--- src/rtl/baud_pkg.sv ---
// Shared widths, default divisors and the config handshake state type for the
// fractional baud generator.
package baud_pkg;

  localparam int unsigned CNT_W  = 16;
  localparam int unsigned FRAC_W = 4;
  localparam int unsigned OSR    = 16;

  // Divisors for a 100 MHz system clock with x16 oversampling (int + frac/16)
  localparam int unsigned DIV_INT_9600    = 651;  // 651.0625
  localparam int unsigned DIV_FRAC_9600   = 1;
  localparam int unsigned DIV_INT_115200  = 54;   // 54.25
  localparam int unsigned DIV_FRAC_115200 = 4;
  localparam int unsigned DIV_INT_921600  = 6;    // 6.8125
  localparam int unsigned DIV_FRAC_921600 = 13;

  localparam int unsigned DEF_DIV_INT  = DIV_INT_115200;
  localparam int unsigned DEF_DIV_FRAC = DIV_FRAC_115200;

  typedef enum logic {
    S_IDLE    = 1'b0,
    S_PENDING = 1'b1
  } cfg_state_e;

endpackage

--- src/rtl/baud_frac_div.sv ---
// Fractional clock divider: produces one os_tick per div_int + div_frac/2^FRAC_W
// cycles on average by stretching a period by one cycle on accumulator carry.
// Ports:
//   clk_in, rst_n        clock, async active-low reset
//   en                   run enable; low clears the period state
//   load                 replace the active divisor with load_int/load_frac
//   load_int, load_frac  divisor to load
//   run_c                combinational: generator running (en and div_int != 0)
//   wrap_c               combinational: this edge ends the current period
//   os_tick              registered one-cycle pulse after each period end
module baud_frac_div
  import baud_pkg::*;
#(
  parameter int unsigned CNT_W        = baud_pkg::CNT_W,
  parameter int unsigned FRAC_W       = baud_pkg::FRAC_W,
  parameter int unsigned DEF_DIV_INT  = baud_pkg::DEF_DIV_INT,
  parameter int unsigned DEF_DIV_FRAC = baud_pkg::DEF_DIV_FRAC
) (
  input  logic              clk_in,
  input  logic              rst_n,
  input  logic              en,
  input  logic              load,
  input  logic [CNT_W-1:0]  load_int,
  input  logic [FRAC_W-1:0] load_frac,
  output logic              run_c,
  output logic              wrap_c,
  output logic              os_tick
);

  localparam int unsigned PW = CNT_W + 1;
  localparam int unsigned AW = FRAC_W + 1;

  logic [CNT_W-1:0]  div_int;
  logic [FRAC_W-1:0] div_frac;
  logic [CNT_W-1:0]  cnt;
  logic [FRAC_W-1:0] acc;
  logic              ext;
  logic [PW-1:0]     per_m1;
  logic [AW-1:0]     acc_sum;

  // Last count of the current period; div_int != 0 whenever this is used
  assign run_c   = en && (div_int != '0);
  assign per_m1  = {1'b0, div_int} + PW'(ext) - PW'(1);
  assign wrap_c  = run_c && ({1'b0, cnt} == per_m1);
  assign acc_sum = {1'b0, acc} + {1'b0, div_frac};

  // Period counter, fractional accumulator and active divisor
  always_ff @(posedge clk_in or negedge rst_n) begin
    if (!rst_n) begin
      div_int  <= CNT_W'(DEF_DIV_INT);
      div_frac <= FRAC_W'(DEF_DIV_FRAC);
      cnt      <= '0;
      acc      <= '0;
      ext      <= 1'b0;
      os_tick  <= 1'b0;
    end else begin
      os_tick <= wrap_c;
      if (load) begin
        div_int  <= load_int;
        div_frac <= load_frac;
        cnt      <= '0;
        acc      <= '0;
        ext      <= 1'b0;
      end else if (!run_c) begin
        cnt <= '0;
        acc <= '0;
        ext <= 1'b0;
      end else if (wrap_c) begin
        cnt <= '0;
        acc <= acc_sum[FRAC_W-1:0];
        ext <= acc_sum[FRAC_W];
      end else begin
        cnt <= cnt + CNT_W'(1);
      end
    end
  end

endmodule

--- src/rtl/baud_rate_gen.sv ---
// Programmable fractional baud generator with oversample tick, baud tick and a
// square baud clock. New divisors arrive over a valid/ready handshake and are
// applied only at a period boundary while running, so no short period occurs.
// Ports:
//   clk_in, rst_n               clock, async active-low reset
//   en                          run enable
//   cfg_valid / cfg_ready       divisor handshake; transfer on valid && ready
//   cfg_div_int, cfg_div_frac   offered divisor
//   os_tick                     one pulse per oversample period
//   baud_tick                   one pulse per OSR oversample periods
//   baud_clk                    ~50% duty baud clock
module baud_rate_gen
  import baud_pkg::*;
#(
  parameter int unsigned CNT_W        = baud_pkg::CNT_W,
  parameter int unsigned FRAC_W       = baud_pkg::FRAC_W,
  parameter int unsigned OSR          = baud_pkg::OSR,
  parameter int unsigned DEF_DIV_INT  = baud_pkg::DEF_DIV_INT,
  parameter int unsigned DEF_DIV_FRAC = baud_pkg::DEF_DIV_FRAC
) (
  input  logic              clk_in,
  input  logic              rst_n,
  input  logic              en,
  input  logic              cfg_valid,
  output logic              cfg_ready,
  input  logic [CNT_W-1:0]  cfg_div_int,
  input  logic [FRAC_W-1:0] cfg_div_frac,
  output logic              os_tick,
  output logic              baud_tick,
  output logic              baud_clk
);

  localparam int unsigned OS_W = $clog2(OSR);

  cfg_state_e        state;
  cfg_state_e        state_d;
  logic [CNT_W-1:0]  shadow_int;
  logic [FRAC_W-1:0] shadow_frac;
  logic              accept_c;
  logic              load_c;
  logic              run_c;
  logic              wrap_c;
  logic [OS_W-1:0]   os_cnt;
  logic [OS_W-1:0]   os_cnt_d;

  assign accept_c = cfg_valid && cfg_ready;

  baud_frac_div #(
    .CNT_W        (CNT_W),
    .FRAC_W       (FRAC_W),
    .DEF_DIV_INT  (DEF_DIV_INT),
    .DEF_DIV_FRAC (DEF_DIV_FRAC)
  ) u_div (
    .clk_in    (clk_in),
    .rst_n     (rst_n),
    .en        (en),
    .load      (load_c),
    .load_int  (shadow_int),
    .load_frac (shadow_frac),
    .run_c     (run_c),
    .wrap_c    (wrap_c),
    .os_tick   (os_tick)
  );

  // Handshake state register; cfg_ready tracks the next state
  always_ff @(posedge clk_in or negedge rst_n) begin
    if (!rst_n) begin
      state     <= S_IDLE;
      cfg_ready <= 1'b1;
    end else begin
      state     <= state_d;
      cfg_ready <= (state_d == S_IDLE);
    end
  end

  // Pending update waits for a period boundary unless the generator is stopped
  always_comb begin
    state_d = state;
    load_c  = 1'b0;
    case (state)
      S_IDLE: begin
        if (accept_c) state_d = S_PENDING;
      end
      S_PENDING: begin
        if (!run_c || wrap_c) begin
          load_c  = 1'b1;
          state_d = S_IDLE;
        end
      end
      default: state_d = S_IDLE;
    endcase
  end

  // Shadow register for the accepted divisor
  always_ff @(posedge clk_in or negedge rst_n) begin
    if (!rst_n) begin
      shadow_int  <= '0;
      shadow_frac <= '0;
    end else if (accept_c) begin
      shadow_int  <= cfg_div_int;
      shadow_frac <= cfg_div_frac;
    end
  end

  // Oversample phase; survives divisor loads so baud phase continues
  always_comb begin
    os_cnt_d = os_cnt;
    if (!run_c)      os_cnt_d = '0;
    else if (wrap_c) os_cnt_d = os_cnt + OS_W'(1);
  end

  // Baud outputs; baud_clk follows the post-wrap phase so it moves only on wraps
  always_ff @(posedge clk_in or negedge rst_n) begin
    if (!rst_n) begin
      os_cnt    <= '0;
      baud_tick <= 1'b0;
      baud_clk  <= 1'b0;
    end else begin
      os_cnt    <= os_cnt_d;
      baud_tick <= wrap_c && (os_cnt == OS_W'(OSR - 1));
      baud_clk  <= (os_cnt_d >= OS_W'(OSR / 2));
    end
  end

endmodule
--- config.mk ---
export PLATFORM = asap7
export DESIGN_NAME = baud_rate_gen
export DESIGN_NICKNAME = d
export VERILOG_FILES = /design/src/rtl/baud_pkg.sv /design/src/rtl/baud_frac_div.sv /design/src/rtl/baud_rate_gen.sv
export SDC_FILE = /design/constraint.sdc
export NUM_CORES = 1
export LEC_CHECK = 0
export BUFFER_PORTS_ARGS = -buffer_cell BUFx4_ASAP7_75t_R
export CORE_MARGIN = 0.5
export CORE_UTILIZATION = 30
export CORNER = BC
export CTS_CLUSTER_DIAMETER = 5
export CTS_CLUSTER_SIZE = 30
export DETAILED_ROUTE_END_ITERATION = 7
export PLACE_DENSITY = 0.45
export REMOVE_ABC_BUFFERS = 1
export SLEW_MARGIN = 20
export SYNTH_ARGS = -nofsm -noshare
export SYNTH_HDL_FRONTEND = slang
export SYNTH_SLANG_ARGS = --single-unit
export TNS_END_PERCENT = 30
--- constraint.sdc ---
# times in ps, capacitances in fF
create_clock -name clk_in -period 330 [get_ports clk_in]
set_clock_uncertainty 10 [all_clocks]
set_input_delay 0 -clock clk_in [delete_from_list [all_inputs] [get_ports clk_in]]
set_output_delay 0 -clock clk_in [all_outputs]
set_load 5 [all_outputs]
# After elaboration in Yosys (flattened, before gate mapping)
# Index checks and enable logic that the tools add are counted.
dict set report totals {
  input_bits 24
  word_cells 47
  out_inout_bits 4
  ff_bits 70
}
dict set report classes {
  eq_ne 3
  add_sub_neg 5
  n_lt_le_gt_ge 1
  muxes 16
  bitwise 2
  reduce_logical 7
}
# cell n
set ops {}
lappend ops {{$mux W16} 3}
lappend ops {{$mux W4} 5}
lappend ops {{$add A16 B1 Y17} 1}
lappend ops {{$eq A16 B17 Y1} 1}
lappend ops {{$sub A17 B1 Y17 const B} 1}
lappend ops {{$add A16 B1 Y16 const B} 1}
lappend ops {{$reduce_bool A16 Y1} 1}
lappend ops {{$mux W1} 7}
lappend ops {{$add A4 B4 Y5} 1}
lappend ops {{$add A4 B1 Y4 const B} 1}
lappend ops {{$eq A4 B4 Y1 const B} 1}
lappend ops {{$ge A4 B4 Y1 const B} 1}
lappend ops {{$logic_and A1 B1 Y1} 4}
lappend ops {{$ne A3 B2 Y1 const B} 1}
lappend ops {{$not A1 Y1} 2}
lappend ops {{$pmux W1 S2} 1}
lappend ops {{$logic_not A1 Y1} 1}
lappend ops {{$logic_or A1 B1 Y1} 1}

# Longest topological paths before layout
# Gate-level depths: netlist of the first run.
dict set report logic_depth {
  ltp_word 8
  ltp_mapped 10
  ltp_nobuf 7
}

# Cells and area by module
# From an unflattened synthesis of the first run, not the netlist that was laid out.
dict set report unflattened {
  hier_cells 374
  area_unflattened_um2 56.425
}
# mod area_each_um2 cells_each seq_area_each_um2 n_inst
set by_module_without_submodules {}
lappend by_module_without_submodules {baud_frac_div 39.060 256 15.921 1}
lappend by_module_without_submodules {baud_rate_gen 17.365 118 10.235 1}

# Worst setup path before layout of the first run
# No wires, ideal clock.
dict set report synth_path {
  path_kind {register to register}
  startpoint {register u_div.div_int[0]}
  endpoint {register u_div.div_frac[1]}
  synth_period_minus_slack_ps 312.0
  t_arrival_ps 296.0
  setup_ps 5.9
  path_buffers 2
  required_time_ps 314.1
  path_stages_with_launch 10
  slack_ps 18.0
  path_cell_list {DFFASRHQNx1 > BUFx6f > AND5x2 > AND4x2 > AND4x1 > XNOR2x2 > OR5x2 > OA21x2 > BUFx3 > OA211x2}
}
dict set report synth_between {
  elab_chain_cells 7
  word_cells_on_any_way 10
  cone_classes {add/sub: 2; eq/ne: 1; mux: 2; reduce/logical: 5}
}
# element line
set synth_rtl {}
lappend synth_rtl {{start: declaration} baud_frac_div.sv:33} ;# logic [CNT_W-1:0] div_int;
lappend synth_rtl {{start signal: assignment} baud_frac_div.sv:50} ;# div_int <= CNT_W'(DEF_DIV_INT);
lappend synth_rtl {{start signal: assignment} baud_frac_div.sv:59} ;# div_int <= load_int;
lappend synth_rtl {{$add A16 B1 Y17} baud_frac_div.sv:43} ;# assign per_m1 = {1'b0, div_int} + PW'(ext) - PW'(1);
lappend synth_rtl {{$sub A17 B1 Y17} baud_frac_div.sv:43}
lappend synth_rtl {{$eq A16 B17 Y1} baud_frac_div.sv:44} ;# assign wrap_c = run_c && ({1'b0, cnt} == per_m1);
lappend synth_rtl {{$logic_and A1 B1 Y1} baud_frac_div.sv:44}
lappend synth_rtl {{$logic_or A1 B1 Y1 *} baud_rate_gen.sv:85} ;# if (!run_c || wrap_c) begin
lappend synth_rtl {{$mux W1 *} baud_rate_gen.sv:85}
lappend synth_rtl {{$mux W1 *} baud_rate_gen.sv:80} ;# case (state)
lappend synth_rtl {{end signal: assignment} baud_frac_div.sv:51} ;# div_frac <= FRAC_W'(DEF_DIV_FRAC);
lappend synth_rtl {{end signal: assignment} baud_frac_div.sv:60} ;# div_frac <= load_frac;
lappend synth_rtl {{end: declaration} baud_frac_div.sv:34} ;# logic [FRAC_W-1:0] div_frac;
# Every way passes the cells marked *; elsewhere a longest branch is shown, timed or not.
# A chain may end at the register's enable or synchronous reset.

# Worst setup path after layout of the first run
dict set report layout_path {
  startpoint {register u_div.ext}
  endpoint {register u_div.div_int[6]}
}
dict set report layout_between {
  elab_chain_cells 7
}
# element line
set layout_rtl {}
lappend layout_rtl {{start: declaration} baud_frac_div.sv:37} ;# logic ext;
lappend layout_rtl {{start signal: assignment} baud_frac_div.sv:71} ;# ext <= acc_sum[FRAC_W];
lappend layout_rtl {{$add A16 B1 Y17} baud_frac_div.sv:43}
lappend layout_rtl {{$sub A17 B1 Y17} baud_frac_div.sv:43}
lappend layout_rtl {{$eq A16 B17 Y1} baud_frac_div.sv:44}
lappend layout_rtl {{$logic_and A1 B1 Y1} baud_frac_div.sv:44}
lappend layout_rtl {{$logic_or A1 B1 Y1} baud_rate_gen.sv:85}
lappend layout_rtl {{$mux W1} baud_rate_gen.sv:85}
lappend layout_rtl {{$mux W1} baud_rate_gen.sv:80}
# No other way between the ends.

==> results of run 1 <==
[metrics by stage]
stage / std cells / hold WS (ps)
final: 721 / 5.04
after global routing: 721 / 4.07
after CTS: 721 / 3.24
after detailed placement: 619 / 10.5
after global placement: 619 / 10.3
after floorplan: 463 / -35.8
[timing repair]
action	4_1_cts	5_1_grt
hold endpoints to repair	91	0
gates resized for setup	0	0
hold buffers	88	0
[registers in the layout (all words and copies together), names as in the netlist]
name,count
state,1
u_div.cnt,16
u_div.div_frac,4
u_div.div_int,16
baud_clk,1
u_div.acc,4
u_div.ext,1
shadow_frac,4
shadow_int,16
cfg_ready,1
baud_tick,1
os_cnt,3
u_div.os_tick,1
[power groups by stage]
stage | Combinational (mW) | Sequential (mW) | Clock [mW]
3_5_place_dp | 0.731 | 0.482 | 0
6_report | 0.787 | 0.474 | 0.209
4_1_cts | 0.789 | 0.475 | 0.216
2_1_floorplan | 0.556 | 0.521 | 0
3_3_place_gp | 0.728 | 0.480 | 0
5_1_grt | 0.826 | 0.481 | 0.223
[critical path, stage by stage (launching register included)]
cell	delay, ps
DFFASRHQNx1	45
AND5x2	33
AND4x2	34
AND4x1	31
XNOR2x2	27
OR5x2	47
OA21x2	23
BUFx3	25
OA211x2	28
[routing by layer]
metal	global-route usage, %	part of all wire (%)
M7	0	0
M6	0	0
M5	2.15	2.2
M2	16.1	44
M3	14.5	51
M4	1.16	3.2
[layout by cell type, fill, tap and decap left out, types with 2 or more instances in the layout]
| cell type | instances |
|---|---|
| AND3x1 | 21 |
| INVx1 | 31 |
| AOI211x1 | 3 |
| OR2x2 | 6 |
| AO21x1 | 41 |
| OAI21x1 | 7 |
| AND3x2 | 2 |
| OR5x1 | 2 |
| AO32x1 | 5 |
| NAND2x1 | 66 |
| TIEHIx1 | 69 |
| XNOR2x2 | 14 |
| AND5x1 | 6 |
| FAx1 | 3 |
| BUFx3 | 24 |
| OA31x2 | 2 |
| NOR2x1 | 23 |
| OR3x1 | 15 |
| OA21x2 | 3 |
| AND2x2 | 10 |
| AO31x2 | 2 |
| DFFASRHQNx1 | 69 |
| BUFx4 | 36 |
| OA211x2 | 20 |
| AND4x1 | 11 |
| BUFx2 | 91 |
| OR4x1 | 5 |
| XOR2x2 | 15 |
[synthesized netlist by cell type (all sizes together), types with 2 or more instances]
master,instances,share of area [%]
DFFASRHQN,69,43
NAND2,66,9.4
AO21,41,5.8
INV,31,2.2
BUF,29,3.9
AND3,23,3.3
NOR2,23,3.3
OA211,20,3.8
XOR2,16,4.2
OR3,15,2.1
XNOR2,14,3.7
AND4,12,2.0
AND2,10,1.4
AND5,7,1.6
OAI21,7,1.3
OR2,6,0.86
AO32,5,0.95
OR4,5,0.83
AOI211,3,0.86
FA,3,1.0
OA21,3,0.50
OR5,3,0.59
AO31,2,0.76
OA31,2,0.71
[worst min-delay path by stage]
stage	start	to	slack, ps
2_1_floorplan	rst_n	cfg_ready$_DFF_PN1_	-36
3_3_place_gp	cfg_div_int[5]	shadow_int[5]$_DFFE_PN0P_	10
3_5_place_dp	cfg_div_int[2]	shadow_int[2]$_DFFE_PN0P_	10
4_1_cts	rst_n	u_div.div_int[5]$_DFFE_PN1P_	3
5_1_grt	rst_n	u_div.div_int[5]$_DFFE_PN1P_	4
6_report	en	u_div.os_tick$_DFF_PN0_	5
[logic make-up after synthesis]
kind of cell	after synthesis	share of synthesized area (%)
other cells	1	0.0713
flops	69	42.6
buf+inv	60	6.13
xor+xnor	30	7.86
simple gates	171	25.7
fa+ha+maj	4	1.21
compound gates	89	16.4
[area by class of cell]
cell class / count / share of cell area [%]
Timing Repair Buffer: 140 / 14.7
Clock buffer: 13 / 1.76
Sequential cell: 69 / 33.6
Clock inverter: 1 / 0.112
Inverter: 31 / 1.74
Multi-Input combinational cell: 294 / 40.4
Tap cell: 104 / 3.90
Tie cell: 69 / 3.88
==> results.cfg, run 1 <==
[power]
fin_total_pwr_mw = 1.47
ir_worst_vdd_mv = 3.24
p_seq_share_pct = 32.2
p_per_area_nw_per_um2 = 18900
combPwrFrac_pct = 53.5
p_leak_nw = 39.1
p_int_uw = 907
p_sw_uw = 563
pwr-share-clk_pct = 14.2
p_sw_share_pct = 38.3

[timing]
fin_crit_ps = 314
max_clock_freq_ghz = 3.18
max_slew_margin_pct = 30.8
finalCritPeriodShare_pct = 95.2
slew_violations = 0
rsz0062_at_grt = false
tightest_slew_ps = 221
setup_ws_ps = 15.9
hold_viol = 0
tns_ps = 0
finalSetupViolations = 0

[route]
remaining_drc_errors = 0
viasPerCell = 6.21
wl_m4_um = 40
final_antenna_net_count = 0
wl_per_cell_um = 1.74
wl_m2_um = 548
drtIter0Drc = 83
num_vias = 4474
wirelength_mm = 1.26
wl_m3_um = 638
drt_pass1_iterations = 4

[clock_tree]
h-tree-depth = 3
cts_setup_buffers = 0
clk_path_buf_depth = 2
insertion_delay_ps = 46
clk_pin_slew_ps = 16
cts_made_buffers = 9
cts_tree = done
clockRootBuffer = BUFx4
cts.sinks = 69

[final_layout]
multi_input_area_um2 = 31.4
drive_gt1_share_pct = 37.9
n_fill_cell = 1031
n_antenna_cell = 0
syn_to_final_growth_pct = 26.8
fin_util_pct = 38.9
seqCellArea_um2 = 26.2
num-nets-final = 641
stdcell_area_um2 = 77.9

[setup_path]
timing.rr.start = u_div.ext$_DFFE_PN0P_
required_ps = 362
rr_worst_depth = 8
critPathArrivalTime_ps = 346
startpoint_type = flip-flop
critPathMaxFanout = 24
ff2ff_setup_slack_ps = 16
path_class = flip-flop to flip-flop
crit_path_end_kind = flip-flop
rr_endpoint = u_div.div_int[6]$_DFFE_PN0P_
worstSetupEndpoint = u_div.div_int[6]$_DFFE_PN0P_
cp-startpoint = u_div.ext$_DFFE_PN0P_

[global_route]
grt_max_degree = 65
grt_pass1_vias = 4356
grt_pass1_wl_mm = 2.05
grt_overflow = 0
track_usage_pct = 6.97

[logic_synthesis]
ys_async_sr_fraction_pct = 100
synthCells = 424
yosysSeqAreaShare_pct = 42.6
syn_area_um2 = 61.4
yosysUniqueCellTypes = 41
synth_flop_cell = DFFASRHQNx1
yosysWarningCount = 1
synth_area_per_cell_um2 = 0.145
synth-seq-cells = 69

[placement]
dp_worst_setup_slack_ps = 18.3
dp_hpwl_um = 841
gp_congestion = 0.527
io_buffers = 27
placed_area_um2 = 70.0

[hold_path]
worstHoldPathType = input port to flip-flop
holdPathStages = 4

[run]
maxCapViolations = 0

[floorplan]
rows = 52
die_area_um2 = 234
die_h_um = 15.3
core_area_um2 = 200
io_pins = 28
fp.dieW_um = 15.3
start_util_pct = 30.7

[outcome]
status = finished clean
Power figures use the tool's default switching activity.
==> run 2, diff against run 1 <==
==> constraint.sdc (replaced) <==
# times in ps, capacitances in fF
create_clock -name clk_in -period 330 [get_ports clk_in]
set_clock_uncertainty 10 [all_clocks]
set_input_delay 33 -clock clk_in [delete_from_list [all_inputs] [get_ports clk_in]]
set_output_delay 33 -clock clk_in [all_outputs]
set_load 5 [all_outputs]
==> run 2 against run 1 <==
Compared with the run above: combinational power is 6.7% lower; fmax hardly changed; register-to-register slack hardly changed; highest routed layer unchanged; largest power group unchanged; final area is 6.4% lower; final cell count is 9.4% lower; critical endpoint is now u_div.div_int[12]$_DFFE_PN0P_; largest cell class unchanged; clock power hardly changed.
==> results.cfg, run 2 (same netlist as run 1, synthesis figures left out) <==
[route]
num_vias = 4149
wl_per_cell_um = 1.83
drtIter0Drc = 108
drt_pass1_iterations = 4
viasPerCell = 6.35
wirelength_mm = 1.20
final_antenna_net_count = 0
remaining_drc_errors = 0

[floorplan]
die_h_um = 15.3
start_util_pct = 30.7
io_pins = 28
fp.dieW_um = 15.3
core_area_um2 = 200
die_area_um2 = 234
rows = 52

[timing]
finalCritPeriodShare_pct = 95.2
tightest_slew_ps = 162
slew_violations = 0
max_clock_freq_ghz = 3.18
fin_crit_ps = 314
rsz0062_at_grt = false
fin_hold_ws_ps = 3.47
hold_viol = 0
max_slew_margin_pct = 49.4
finalSetupViolations = 0

[setup_path]
critPathMaxFanout = 24
timing.rr.start = u_div.ext$_DFFE_PN0P_
ff2ff_setup_slack_ps = 16
required_ps = 362
path_class = flip-flop to flip-flop
rr_worst_depth = 8
startpoint_type = flip-flop
crit_path_end_kind = flip-flop
critPathArrivalTime_ps = 346
rr_endpoint = u_div.div_int[12]$_DFFE_PN0P_

[final_layout]
drive_gt1_share_pct = 30.2
num-nets-final = 573
reg_top3 = shadow_int: 16 flops, u_div.cnt: 16 flops, u_div.div_int: 16 flops
syn_to_final_growth_pct = 18.8
n_antenna_cell = 0
mostFrequentLayoutCells = DFFASRHQNx1, TIEHIx1, NAND2x1

[global_route]
track_usage_pct = 6.63
grt_max_degree = 70
grt_pass1_wl_mm = 1.94
grt_pass1_vias = 3972
grt_overflow = 0

[power]
p_per_area_nw_per_um2 = 19400
fin_total_pwr_mw = 1.42
ir_worst_vdd_mv = 3.22
p_leak_nw = 36.1

[clock_tree]
cts_tree = done
h-tree-depth = 3
clk_path_buf_depth = 2
clockRootBuffer = BUFx4
cts_made_buffers = 9
cts.sinks = 69
insertion_delay_ps = 47
ctsHoldBuffers = 19
cts_resized = 0
clk_pin_slew_ps = 18
cts_setup_buffers = 0

[hold_path]
worstHoldPathType = input port to flip-flop
hold_end = shadow_frac[1]$_DFFE_PN0P_
hp-start = cfg_div_frac[1]
holdPathStages = 3

[placement]
io_buffers = 27
gp_congestion = 0.527
dp_hpwl_um = 841

[outcome]
status = finished clean

[run]
maxCapViolations = 0
[run 2: cell types whose count changed in the layout (fill, tap and decap cells not counted)]
cell	delta
BUFx2	-68
[run 2: worst max path at each step]
stage | start | end | slack (ps) | cells past startpoint
6_report | u_div.ext$_DFFE_PN0P_ | u_div.div_int[12]$_DFFE_PN0P_ | 16 | 8
5_1_grt | u_div.ext$_DFFE_PN0P_ | u_div.div_int[6]$_DFFE_PN0P_ | 8 | 8
4_1_cts | u_div.div_int[3]$_DFFE_PN0P_ | u_div.ext$_DFFE_PN0P_ | 16 | 8
3_5_place_dp | u_div.ext$_DFFE_PN0P_ | u_div.div_int[10]$_DFFE_PN0P_ | 18 | 8
3_3_place_gp | u_div.ext$_DFFE_PN0P_ | u_div.div_int[11]$_DFFE_PN0P_ | 19 | 8
2_1_floorplan | u_div.div_int[0]$_DFFE_PN0P_ | u_div.acc[1]$_DFFE_PN0P_ | -5 | 7
[run 2: final cells by class]
cell class | instances | area, um2
inverters | 31 | 1.36
fillers | 1005 | 127
multi-input cells | 294 | 31.4
clock buffers | 13 | 1.37
tie cells | 69 | 3.02
flip-flops and latches | 69 | 26.2
clock inverters | 1 | 0.0875
repair buffers | 72 | 6.46
well taps | 104 | 3.03
[run 2: metrics by stage]
stage	setup slack (ps)	instances	utilization, %	area (um2)	setup TNS, ps
after floorplan	-5.07	463	-	62.0	-72.7
after global placement	19.2	619	35.0	70.0	0
after detailed placement	18.3	619	35.0	70.0	0
after CTS	15.6	652	36.4	72.8	0
after global routing	7.83	653	36.4	72.9	0
final	15.9	653	36.4	72.9	0
[run 2: power breakdown]
group          internal, mW  total (mW)  switching [mW]
registers             0.380       0.473          0.0933
logic                 0.388       0.734           0.345
clock network        0.0988       0.210           0.111
[run 2: critical path: stages, from the launching register on]
cell and delay (ps):
DFFASRHQNx1 45, AND5x2 33, AND4x2 34, AND4x1 31
XNOR2x2 27, OR5x2 47, OA21x2 23, BUFx3 25
OA211x2 28
[run 2: metal layers]
metal / vias to the layer above / wire length [um] / track usage, %
M2: 2375 / 531 / 15.8
M7: - / 0 / 0
M3: 129 / 589 / 13.2
M6: 0 / 0 / 0
M4: 28 / 45 / 1.15
M5: 0 / 31 / 2.24
M1: 1617 / - / -
==> run 3, diff against run 2 <==
--- a/config.mk
+++ b/config.mk
@@ -12,7 +12,7 @@
 export CTS_CLUSTER_DIAMETER = 5
 export CTS_CLUSTER_SIZE = 30
 export DETAILED_ROUTE_END_ITERATION = 7
-export PLACE_DENSITY = 0.45
+export PLACE_DENSITY = 0.47
 export REMOVE_ABC_BUFFERS = 1
 export SLEW_MARGIN = 20
 export SYNTH_ARGS = -nofsm -noshare
==> constraint.sdc (replaced) <==
# times in ps, capacitances in fF
create_clock -name clk_in -period 280 [get_ports clk_in]
set_clock_uncertainty 10 [all_clocks]
set_input_delay 28 -clock clk_in [delete_from_list [all_inputs] [get_ports clk_in]]
set_output_delay 28 -clock clk_in [all_outputs]
set_load 5 [all_outputs]
==> run 3 against run 2 <==
Compared with the run above: the run now ends with setup timing unresolved; sequential power up 15%; flip-flop and latch count did not move; fmax increased by 9.6%; first-iteration DRC count shrank 33%; setup slack got worse by 22 ps; via count increased by 5.8%; clock power is 40% higher; clock-buffer cell count is the same; register-to-register slack lost 22 ps; largest cell class unchanged; core utilization is 2.3 points higher; final area is 6.2% higher.
==> results.cfg, run 3 (same netlist as run 1, synthesis figures left out) <==
[outcome]
status = complete, but fails checks
failed_checks = setup timing

[timing]
hold_viol = 0
max_clock_freq_ghz = 3.49
rsz0062_at_grt = true
fin_crit_ps = 287
finalSetupViolations = 30
tightest_slew_ps = 139
max_slew_margin_pct = 56.6
tns_ps = -131
setup_ws_ps = -6.55
slew_violations = 0
finalCritPeriodShare_pct = 102
fin_hold_ws_ps = 3.32

[setup_path]
cp_slowest_cell = DFFASRHQNx1
timing.rr.start = u_div.ext$_DFFE_PN0P_
rr_endpoint = cfg_ready$_DFF_PN1_
crit_chain = AND5x2, AND4x2, BUFx3, XNOR2x2, AND4x1, AND4x2, BUFx3, AO21x1, OA21x2
path_class = flip-flop to flip-flop
critPathMaxFanout = 6
crit_path_end_kind = flip-flop
rr_worst_depth = 9
required_ps = 304
startpoint_type = flip-flop
cpPeakStageDelay_ps = 46
ff2ff_setup_slack_ps = -7
critPathArrivalTime_ps = 311

[route]
wirelength_mm = 1.25
drtIter0Drc = 72
wl_m2_um = 540
final_antenna_net_count = 0
viasPerCell = 6.29
remaining_drc_errors = 0
wl_m4_um = 56
wl_m3_um = 629
num_vias = 4390
wl_per_cell_um = 1.79
drt_pass1_iterations = 4

[clock_tree]
cts_tree = done
clk_path_buf_depth = 2
clockRootBuffer = BUFx4
h-tree-depth = 3
clk_pin_slew_ps = 17
cts.sinks = 69
insertion_delay_ps = 47
cts_made_buffers = 9

[global_route]
grt_overflow = 0
track_usage_pct = 6.87
grt_max_degree = 70
grt_pass1_vias = 4135
grt_pass1_wl_mm = 2.02

[final_layout]
drive_gt1_share_pct = 35.9
seqCellArea_um2 = 26.2
finalNonFillerCells = 698
num-nets-final = 617
mostFrequentLayoutCells = DFFASRHQNx1, TIEHIx1, NAND2x1
syn_to_final_growth_pct = 26.2
fin_util_pct = 38.7
n_fill_cell = 1021
reg_top3 = shadow_int: 16 flops, u_div.cnt: 16 flops, u_div.div_int: 16 flops
stdcell_area_um2 = 77.4
n_antenna_cell = 0
multi_input_area_um2 = 31.7

[placement]
dp_worst_setup_slack_ps = -23.9
placed_area_um2 = 71.9
io_buffers = 27
dp_cells = 638
gp_congestion = 0.517
dp_hpwl_um = 876

[floorplan]
rows = 52
start_util_pct = 30.7
die_h_um = 15.3
fp.dieW_um = 15.3
io_pins = 28
core_area_um2 = 200
die_area_um2 = 234

[power]
p_leak_nw = 40.5
p_per_area_nw_per_um2 = 23000
fin_total_pwr_mw = 1.78
ir_worst_vdd_mv = 6.13

[hold_path]
worstHoldPathType = input port to async pin

[run]
maxCapViolations = 0
run 3: cell count changes in the layout (fill, tap and decap cells not counted), moves of 2 or more:
| cell | before | now |
|---|---|---|
| BUFx3 | 24 | 43 |
| AND2x2 | 10 | 8 |
| BUFx12 | 1 | 3 |
| BUFx2 | 23 | 41 |
| BUFx6f | 1 | 6 |
| AND2x4 | 0 | 2 |
run 3: worst max path at each step:
stage / start / end / slack (ps) / cells past startpoint
after CTS: u_div.ext$_DFFE_PN0P_ / cfg_ready$_DFF_PN1_ / -6 / 9
after floorplan: u_div.div_int[0]$_DFFE_PN0P_ / u_div.acc[1]$_DFFE_PN0P_ / -55 / 7
after global routing: u_div.ext$_DFFE_PN0P_ / u_div.div_int[14]$_DFFE_PN0P_ / -13 / 9
final: u_div.ext$_DFFE_PN0P_ / cfg_ready$_DFF_PN1_ / -7 / 9
after detailed placement: u_div.ext$_DFFE_PN0P_ / cfg_ready$_DFF_PN1_ / -24 / 9
after global placement: u_div.ext$_DFFE_PN0P_ / cfg_ready$_DFF_PN1_ / -20 / 9
run 3: cell type report:
type	instances	share of cell area (%)
well taps	104	3.92
clock inverters	2	0.207
clock buffers	13	2.18
inverters	31	1.75
tie cells	69	3.90
flip-flops and latches	69	33.8
multi-input cells	294	41.0
repair buffers	116	13.3
run 3: worst max-delay path: cells and delay by family (launching register included):
family,cells,cell delay [ps]
AOI/OAI and AO/OA,2,36
DFF,1,46
xor gates and xnor gates,1,23
and+or+nand+nor,4,119
buffers and inverters,2,37
run 3: per-layer routing:
metal	up-vias	global-route usage (%)	share of wire, %
M1	1705	-	-
M2	2507	16.5	43
M3	148	13.8	50
M4	28	1.16	4.5
M5	2	2.13	2.0
M6	0	0	0
M7	-	0	0
run 3: where the power goes:
| part | switching (mW) | leakage (nW) | internal (mW) |
|---|---|---|---|
| combinational | 0.441 | 31.4 | 0.504 |
| clock | 0.137 | 1.53 | 0.157 |
| sequential | 0.0961 | 7.53 | 0.448 |
run 3: what timing repair did:
action | CTS | global route
gates resized for setup | 3 | 1
hold endpoints to repair | 49 | 0
setup buffers | 3 | 2
endpoints found under the setup margin | 49 | 45
hold buffers | 40 | 0
pin swaps | 5 | 1
